[src/rtl/stack_ctrl.sv]
// Stack CPU control unit: fetch/decode/execute sequencer owning pc and stack depth.
// Issues one-cycle datapath strobes and stops in a sticky HALT or FAULT state.
module stack_ctrl #(
  parameter int ADDR_W = 8,
  parameter int DATA_W = 8,
  parameter int DEPTH  = 16,
  localparam int SP_W  = $clog2(DEPTH + 1)
) (
  input  logic              clk,
  input  logic              rst,
  input  logic              run,
  output logic [ADDR_W-1:0] imem_addr,
  input  logic [DATA_W+3:0] imem_data,
  input  logic              top_zero,
  output logic [2:0]        dp_cmd,
  output logic [1:0]        alu_op,
  output logic [DATA_W-1:0] dp_imm,
  output logic [SP_W-1:0]   sp,
  output logic              halted,
  output logic              fault,
  output logic [1:0]        fault_code
);
  typedef enum logic [2:0] {S_FETCH, S_DECODE, S_EXEC, S_HALT, S_FAULT} state_t;

  localparam logic [2:0] CMD_NONE = 3'd0;
  localparam logic [2:0] CMD_PUSH = 3'd1;
  localparam logic [2:0] CMD_POP  = 3'd2;
  localparam logic [2:0] CMD_ALU  = 3'd3;
  localparam logic [2:0] CMD_DUP  = 3'd4;
  localparam logic [1:0] FC_NONE  = 2'd0;
  localparam logic [1:0] FC_UNDER = 2'd1;
  localparam logic [1:0] FC_OVER  = 2'd2;
  localparam logic [1:0] FC_ILL   = 2'd3;
  localparam logic [SP_W-1:0]   SP_FULL = SP_W'(DEPTH);
  localparam logic [SP_W-1:0]   SP_ONE  = SP_W'(1);
  localparam logic [SP_W-1:0]   SP_TWO  = SP_W'(2);
  localparam logic [ADDR_W-1:0] PC_ONE  = ADDR_W'(1);

  function automatic logic [ADDR_W-1:0] imm_to_addr(input logic [DATA_W-1:0] imm);
    logic [ADDR_W+DATA_W-1:0] ext;
    ext = {{ADDR_W{1'b0}}, imm};
    return ext[ADDR_W-1:0];
  endfunction

  state_t              state_q, state_d;
  logic [ADDR_W-1:0]   pc_q, pc_d;
  logic [SP_W-1:0]     sp_q, sp_d;
  logic [DATA_W+3:0]   ir_q, ir_d;
  logic [2:0]          cmd_q, cmd_d;
  logic [1:0]          alu_q, alu_d;
  logic [DATA_W-1:0]   imm_q, imm_d;
  logic                halted_q, halted_d;
  logic                fault_q, fault_d;
  logic [1:0]          code_q, code_d;

  logic [3:0]          dec_op, exe_op;
  logic [DATA_W-1:0]   dec_imm, exe_imm;
  logic [2:0]          chk_cmd;
  logic [1:0]          chk_code;

  assign dec_op  = imem_data[DATA_W+3:DATA_W];
  assign dec_imm = imem_data[DATA_W-1:0];
  assign exe_op  = ir_q[DATA_W+3:DATA_W];
  assign exe_imm = ir_q[DATA_W-1:0];

  // Legality and stack-depth checks on the word arriving from program memory
  always_comb begin
    chk_cmd  = CMD_NONE;
    chk_code = FC_NONE;
    case (dec_op)
      4'h0, 4'h8, 4'hF: chk_cmd = CMD_NONE;
      4'h1: if (sp_q == SP_FULL) chk_code = FC_OVER; else chk_cmd = CMD_PUSH;
      4'h2, 4'h9: if (sp_q == '0) chk_code = FC_UNDER; else chk_cmd = CMD_POP;
      4'h3, 4'h4, 4'h5, 4'h6: if (sp_q < SP_TWO) chk_code = FC_UNDER; else chk_cmd = CMD_ALU;
      4'h7: begin
        if (sp_q == '0)          chk_code = FC_UNDER;
        else if (sp_q == SP_FULL) chk_code = FC_OVER;
        else                     chk_cmd  = CMD_DUP;
      end
      default: chk_code = FC_ILL;
    endcase
  end

  always_comb begin
    state_d  = state_q;
    pc_d     = pc_q;
    sp_d     = sp_q;
    ir_d     = ir_q;
    cmd_d    = CMD_NONE;
    alu_d    = alu_q;
    imm_d    = imm_q;
    halted_d = halted_q;
    fault_d  = fault_q;
    code_d   = code_q;
    case (state_q)
      S_FETCH: if (run) state_d = S_DECODE;
      S_DECODE: begin
        ir_d = imem_data;
        if (chk_code != FC_NONE) begin
          state_d = S_FAULT;
          fault_d = 1'b1;
          code_d  = chk_code;
        end else begin
          state_d = S_EXEC;
          cmd_d   = chk_cmd;
          if (chk_cmd == CMD_PUSH) imm_d = dec_imm;
          if (chk_cmd == CMD_ALU)  alu_d = dec_op[1:0] - 2'd3;
        end
      end
      S_EXEC: begin
        state_d = S_FETCH;
        pc_d    = pc_q + PC_ONE;
        case (exe_op)
          4'h1, 4'h7: sp_d = sp_q + SP_ONE;
          4'h2, 4'h3, 4'h4, 4'h5, 4'h6: sp_d = sp_q - SP_ONE;
          4'h8: pc_d = imm_to_addr(exe_imm);
          4'h9: begin
            sp_d = sp_q - SP_ONE;
            if (top_zero) pc_d = imm_to_addr(exe_imm);
          end
          4'hF: begin
            pc_d     = pc_q;
            state_d  = S_HALT;
            halted_d = 1'b1;
          end
          default: pc_d = pc_q + PC_ONE;
        endcase
      end
      default: state_d = state_q;
    endcase
  end

  always_ff @(posedge clk) begin
    if (rst) begin
      state_q  <= S_FETCH;
      pc_q     <= '0;
      sp_q     <= '0;
      cmd_q    <= CMD_NONE;
      alu_q    <= '0;
      imm_q    <= '0;
      halted_q <= 1'b0;
      fault_q  <= 1'b0;
      code_q   <= FC_NONE;
    end else begin
      state_q  <= state_d;
      pc_q     <= pc_d;
      sp_q     <= sp_d;
      cmd_q    <= cmd_d;
      alu_q    <= alu_d;
      imm_q    <= imm_d;
      halted_q <= halted_d;
      fault_q  <= fault_d;
      code_q   <= code_d;
    end
  end

  // The instruction register is rewritten in every DECODE before EXEC reads it
  always_ff @(posedge clk) begin
    ir_q <= ir_d;
  end

  assign imem_addr  = pc_q;
  assign dp_cmd     = cmd_q;
  assign alu_op     = alu_q;
  assign dp_imm     = imm_q;
  assign sp         = sp_q;
  assign halted     = halted_q;
  assign fault      = fault_q;
  assign fault_code = code_q;
endmodule

[config.mk]
export PLATFORM = ihp-sg13g2
export DESIGN_NAME = stack_ctrl
export DESIGN_NICKNAME = d
export VERILOG_FILES = /design/src/rtl/stack_ctrl.sv
export SDC_FILE = /design/constraint.sdc
export NUM_CORES = 1
export LEC_CHECK = 0
export BUFFER_PORTS_ARGS = -buffer_cell sg13g2_buf_2
export CAP_MARGIN = 30
export CORE_AREA = 22 22 128 105
export CTS_CLUSTER_SIZE = 5
export DETAILED_ROUTE_END_ITERATION = 8
export DIE_AREA = 0 0 150 127
export PLACE_DENSITY = 0.79
export SYNTH_ARGS = -nofsm -noshare
export SYNTH_HDL_FRONTEND = slang
export SYNTH_SLANG_ARGS = --single-unit
export TNS_END_PERCENT = 100
[constraint.sdc]
create_clock -name clk -period 1.5 [get_ports clk]
set_clock_uncertainty 0.2 [all_clocks]
set_input_delay 0.45 -clock clk [delete_from_list [all_inputs] [get_ports clk]]
set_output_delay 0.45 -clock clk [all_outputs]
set_load 0.03 [all_outputs]
==> results.sh, run 1 <==
export IMPL_hold_class="reg -> reg"
export IMPL_drt_wl_total_mm=9.34
export IMPL_vias=2327
export IMPL_whs_endpoint="fault"
export IMPL_power_density_mw_per_mm2=614
export IMPL_period_needed_ns=1.43
export IMPL_diodes=0
export IMPL_layout_setup_ws_ns=0.0749
export IMPL_worst_pin_slew_ns=0.237
export IMPL_wl_metal2_mm=4.91
export IMPL_synth_cell_types=34
export IMPL_grt_max_degree=9
export IMPL_critPathRequiredTime_ns=1.41
export IMPL_max_vdd_ir_drop_uv=7190
export IMPL_crit_path_cell_trace="nor4_2 -> buf_1 -> nand2_2 -> nand4_1 -> buf_4 -> mux2_1 -> nor2b_1"
export IMPL_period_share_pct=95.0
export IMPL_drv_fanout=0
export IMPL_gp_congestion=0.491
export IMPL_hp_start="fault"
export IMPL_wl_metal3_mm=4.22
export IMPL_fillers=414
export IMPL_wl_metal4_um=200
export IMPL_p_leak_nw=187
export IMPL_path_max_fanout=8
export IMPL_critPathKind="reg -> reg"
export IMPL_grt_pass1_vias=2384
export IMPL_cts_buffers=9
export IMPL_grt_pass1_wl_mm=15.0
export IMPL_rrSetupSlack_ns=0.07
export IMPL_ys_seq_area_share_pct=47.3
export IMPL_yosysWarnings=1
export IMPL_pin_count=46
export IMPL_dp_slack_ns=-0.0749
export IMPL_rsz0062_at_grt="false"
export IMPL_worstSetupEndpointType="flop"
export IMPL_die_width_um=150
export IMPL_cts_tree="built"
export IMPL_tns_ns=0
export IMPL_drive_above_1_share_pct=17.3
export IMPL_syn_inst=276
export IMPL_portBuffers=45
export IMPL_dp_hpwl_mm=7.51
export IMPL_setup_viol=0
export IMPL_drc=0
export IMPL_outcome="completed"
export IMPL_cts_hold_buf=0
export IMPL_grt_usage_pct=7.02
export IMPL_yosys_register_bits=45
export IMPL_crit_start="sp[3]"
export IMPL_placementRows=21
export IMPL_insertion_delay_ns=0.23
export IMPL_fmax_mhz=702
export IMPL_cts_buffer_depth=2
export IMPL_cts_clk_slew_worst_paths_ns=0.05
export IMPL_slew_viol_final=0
export IMPL_drv_cap=0
export IMPL_worst_ep_arrival_time_ns=1.34
export IMPL_drt_iter0_drc=140
export IMPL_start_kind="flop"
export IMPL_place_area_mm2=0.00564
export IMPL_design_area_mm2=0.00584
export IMPL_area_delta_synth_final_pct=25.1
export IMPL_root_buffer="buf_4"
export IMPL_worst_path_max_delay_cell="nor4_2"
export IMPL_initial_core_util_pct=55.6
export IMPL_taps=0
export IMPL_reg2reg_to="dp_imm[1]"
export IMPL_ant_nets=0
export IMPL_htreeDepth=3
export IMPL_slowest_delay_ns=0.25
export IMPL_avgSynthCellArea_um2=16.9
export IMPL_whs_path_depth=2
export IMPL_die_area_mm2=0.0191
export IMPL_synth_area_mm2=0.00466
export IMPL_core_area_mm2=0.00838
export IMPL_fin_util_pct=69.6
export IMPL_hold_viol_final=0
export IMPL_via_per_inst=5.58
export IMPL_overflow=0
export IMPL_nNetsFinal=432
export IMPL_dr_pass1_iters=4
export IMPL_timing_rr_start="sp[3]"
export IMPL_clock_sinks=45
export IMPL_antenna_found_initial=0
export IMPL_reg2reg_depth=7
export IMPL_fp_dieH_um=127
export IMPL_relSlewSlack_pct=90.5
export IMPL_detail_route_wl_per_cell_um=22.4
## kinds of logic after synthesis
logic type             Yosys count  synth area share, %
buffers and inverters           26                 4.44
multiplexers                    26                 10.1
XOR/XNOR                        10                 3.11
flip-flops                      45                 47.3
other                            1                0.156
AO/OA/AOI/OAI                   59                 12.2
AND/OR/NAND/NOR                109                 22.7
## critical path, delay by kind of cell (launching register included)
kind,cells,cell delay (ns)
buffers and inverters,2,0.27
DFF,1,0.22
muxes,1,0.17
and+or+nand+nor,4,0.45
## state kept, by name (all words and copies together) (netlist names)
signal      cells
halted          1
sp              5
fault_code      2
dp_cmd          3
fault           1
alu_op          2
imem_addr       8
ir_q           12
state_q         3
dp_imm          8
## how the worst max path moves through the flow
| stage | cells past startpoint | endpoint | slack [ns] |
|---|---|---|---|
| floorplan | 6 | dp_imm[0] | 0.07 |
| global placement | 7 | dp_cmd[2] | -0.06 |
| detailed placement | 7 | state_q[1] | -0.07 |
| CTS | 2 | sp[4] | 0.02 |
| global route | 6 | state_q[2] | 0.006 |
| finish | 7 | dp_imm[1] | 0.07 |
## area by class of cell
| class | count | area, µm² | share of cell area, % |
|---|---|---|---|
| clock buffers | 9 | 131 | 2.24 |
| clock inverters | 3 | 16.3 | 0.280 |
| inverters | 12 | 67.1 | 1.15 |
| multi-input cells | 204 | 2240 | 38.5 |
| flip-flops and latches | 45 | 2200 | 37.8 |
| tie cells | 45 | 327 | 5.60 |
| repair buffers | 99 | 846 | 14.5 |
## synthesized netlist by cell type (all sizes together)
cell     n  area share, %
or3      1           0.27
and2     8            1.6
and4     6            1.9
nand3    6            1.2
a21oi   17            3.3
nand3b   3           0.82
dfrbpq  45             47
nor3     6            1.2
and3     4            1.1
or2      3           0.58
a21o     1           0.27
a22oi   11            2.6
nor2    25            4.0
nand2b  11            2.1
o21ai   28            5.4
nor2b   16            3.1
xnor2    9            2.8
buf     14            3.0
tiehi    1           0.16
xor2     1           0.31
nand2    8            1.3
mux2    26             10
nor4     5            1.9
a221oi   2           0.62
inv     12            1.4
nand4    6            1.4
or4      1           0.35
## routing by layer
layer,vias up,share of wire [%],global-route usage [%]
Metal1,1248,-,-
Metal5,-,0.086,0
Metal3,49,45,11.6
Metal4,4,2.1,0
Metal2,1026,53,17.2
## cells in the final DEF, fill, tap and decap left out, types with 4 or more instances in the layout
| cell type | Yosys | routed |
|---|---|---|
| buf_2 | 4 | 53 |
| a21oi_1 | 17 | 17 |
| tiehi | 1 | 45 |
| nand2b_1 | 11 | 11 |
| inv_1 | 11 | 14 |
| and2_1 | 8 | 8 |
| nor2_1 | 24 | 24 |
| nor2b_1 | 16 | 16 |
| and3_1 | 4 | 4 |
| o21ai_1 | 28 | 28 |
| a22oi_1 | 11 | 11 |
| mux2_1 | 26 | 26 |
| buf_4 | 2 | 11 |
| nand3_1 | 6 | 6 |
| dfrbpq_1 | 45 | 45 |
| nand4_1 | 6 | 6 |
| nand2_1 | 7 | 7 |
| and4_1 | 6 | 6 |
| buf_1 | 7 | 43 |
| nor3_1 | 6 | 6 |
| xnor2_1 | 9 | 9 |
## through the flow
| step | hold slack (ns) | total power, mW | cells |
|---|---|---|---|
| finish | 0.0960 | 3.58 | 417 |
| global route | 0.118 | 3.74 | 417 |
| CTS | 0.0999 | 3.56 | 412 |
| detailed placement | 0.0858 | 3.07 | 400 |
| global placement | 0.0805 | 3.02 | 400 |
| floorplan | 0.0992 | 2.73 | 320 |
## power by group
group / total, mW / internal [mW] / switching (mW)
sequential: 2.07 / 1.93 / 0.142
clock: 0.503 / 0.227 / 0.276
combinational: 1.01 / 0.453 / 0.553
## what timing repair did
action                                  4_1_cts  5_1_grt
resized for setup                             0        1
endpoints found under the setup margin        0        8
setup buffers                                 0        5
Note: power is estimated with default switching activity, not from simulation.
==> run 2: changes to the inputs <==
--- a/config.mk
+++ b/config.mk
@@ -8,6 +8,7 @@
 export BUFFER_PORTS_ARGS = -buffer_cell sg13g2_buf_2
 export CAP_MARGIN = 30
 export CORE_AREA = 22 22 128 105
+export CTS_BUF_LIST = sg13g2_buf_16
 export CTS_CLUSTER_SIZE = 5
 export DETAILED_ROUTE_END_ITERATION = 8
 export DIE_AREA = 0 0 150 127
==> results.sh, run 2 (synthesis gave the netlist of run 1 again) <==
export IMPL_p_clk_share_pct=28.8
export IMPL_clock_sinks=45
export IMPL_grt_usage_pct=7.25
export IMPL_taps=0
export IMPL_vias=2340
export IMPL_die_width_um=150
export IMPL_drive_above_1_share_pct=17.5
export IMPL_period_share_pct=95.2
export IMPL_fmax_mhz=700
export IMPL_slowest_delay_ns=0.20
export IMPL_crit_path_cell_trace="buf_2 -> buf_1 -> nor2b_1 -> and4_1 -> inv_1 -> a21o_1 -> a21oi_1"
export IMPL_wl_metal4_um=213
export IMPL_p_comb_share_pct=23.3
export IMPL_core_area_mm2=0.00838
export IMPL_crit_start="imem_data[11]"
export IMPL_largest_register="ir_q"
export IMPL_power_density_mw_per_mm2=712
export IMPL_gp_congestion=0.491
export IMPL_holdWs_ns=0.0902
export IMPL_layout_setup_ws_ns=0.0714
export IMPL_portBuffers=45
export IMPL_nNetsFinal=432
export IMPL_drc=0
export IMPL_setup_viol=0
export IMPL_p_int_mw=3.27
export IMPL_path_max_fanout=8
export IMPL_drv_fanout=0
export IMPL_wl_metal2_mm=5.17
export IMPL_overflow=0
export IMPL_cts_buffers=9
export IMPL_hold_viol_final=0
export IMPL_diodes=0
export IMPL_placementRows=21
export IMPL_hold_class="reg -> reg"
export IMPL_outcome="completed"
export IMPL_hp_start="fault"
export IMPL_detail_route_wl_per_cell_um=23.2
export IMPL_relSlewSlack_pct=90.7
export IMPL_dp_hpwl_mm=7.51
export IMPL_area_delta_synth_final_pct=31.2
export IMPL_dr_pass1_iters=4
export IMPL_wl_metal3_mm=4.30
export IMPL_rrSetupSlack_ns=0.08
export IMPL_largest_register_ff_count=12
export IMPL_grt_pass1_wl_mm=15.4
export IMPL_multi_input_area_mm2=0.00226
export IMPL_period_needed_ns=1.43
export IMPL_worst_pin_slew_ns=0.232
export IMPL_whs_path_depth=2
export IMPL_dp_slack_ns=-0.0749
export IMPL_critPathRequiredTime_ns=1.33
export IMPL_routed_top_layer="Metal4"
export IMPL_drt_iter0_drc=180
export IMPL_p_seq_share_pct=47.9
export IMPL_cts_clk_slew_worst_paths_ns=0.02
export IMPL_fp_dieH_um=127
export IMPL_pin_count=46
export IMPL_switchingPower_mw=1.09
export IMPL_fillers=393
export IMPL_die_area_mm2=0.0191
export IMPL_cts_buffer_depth=2
export IMPL_worst_ep_arrival_time_ns=1.25
export IMPL_final_cell_mix="buf_2, dfrbpq_1, tiehi, buf_1, o21ai_1"
export IMPL_start_kind="input pin"
export IMPL_drv_cap=0
export IMPL_via_per_inst=5.61
export IMPL_reg2reg_depth=7
export IMPL_grt_pass1_vias=2410
export IMPL_htreeDepth=3
export IMPL_ant_nets=0
export IMPL_whs_endpoint="fault"
export IMPL_tns_ns=0
export IMPL_critPathKind="in -> reg"
export IMPL_cts_tree="built"
export IMPL_swShare_pct=24.9
export IMPL_fin_util_pct=73.0
export IMPL_slew_viol_final=0
export IMPL_final_common_cell="buf_2"
export IMPL_worst_path_max_delay_cell="and4_1"
export IMPL_grt_max_degree=9
export IMPL_initial_core_util_pct=55.6
export IMPL_design_area_mm2=0.00612
export IMPL_reg2reg_to="dp_imm[1]"
export IMPL_timing_rr_start="sp[3]"
export IMPL_insertion_delay_ns=0.16
export IMPL_p_leak_nw=178
export IMPL_root_buffer="buf_16"
export IMPL_place_area_mm2=0.00564
export IMPL_seq_area_mm2=0.00220
export IMPL_antenna_found_initial=0
export IMPL_worstSetupEndpointType="flop"
export IMPL_drt_wl_total_mm=9.68
export IMPL_max_vdd_ir_drop_uv=6980
[run 2: final cells by class]
type / instances / share of cell area, %
Inverter: 12 / 1.10
Multi-Input combinational cell: 204 / 36.9
Sequential cell: 45 / 36.0
Clock buffer: 9 / 6.67
Timing Repair Buffer: 99 / 13.7
Clock inverter: 3 / 0.267
Tie cell: 45 / 5.34
[run 2: through the flow]
stage	cells	total power, mW
final	417	4.36
after global routing	417	4.52
after CTS	412	4.33
after detailed placement	400	3.07
after global placement	400	3.02
after floorplan	320	2.73
[run 2: layer usage]
layer	vias to the layer above	GRT usage, %
Metal1	1246	-
Metal2	1051	18.3
Metal3	43	11.5
Metal4	0	0
Metal5	-	0
[run 2: how the worst max path moves through the flow]
stage	to	slack, ns	cells after the start
finish	state_q[2]	0.07	7
floorplan	dp_imm[0]	0.07	6
detailed placement	state_q[1]	-0.07	7
global route	state_q[2]	-0.0004	6
CTS	state_q[2]	0.05	6
global placement	dp_cmd[2]	-0.06	7
[run 2: worst max-delay path: cells and delay by family]
family	cells	cell delay, ns
and+or+nand+nor	2	0.30
buffers and inverters	3	0.26
AOI/OAI and AO/OA	2	0.24
[run 2: power by group through the flow]
| stage | Clock [mW] | Sequential [mW] | Combinational, mW |
|---|---|---|---|
| floorplan | 0 | 2.12 | 0.614 |
| global placement | 0 | 2.08 | 0.935 |
| detailed placement | 0 | 2.10 | 0.974 |
| CTS | 1.26 | 2.09 | 0.984 |
| global route | 1.30 | 2.11 | 1.11 |
| finish | 1.25 | 2.09 | 1.02 |
[run 2: timing repair]
action                     4_1_cts  5_1_grt
setup endpoints to repair        0       14
hold buffers                     0        0
resized for setup                0        2
setup buffers                    0        5
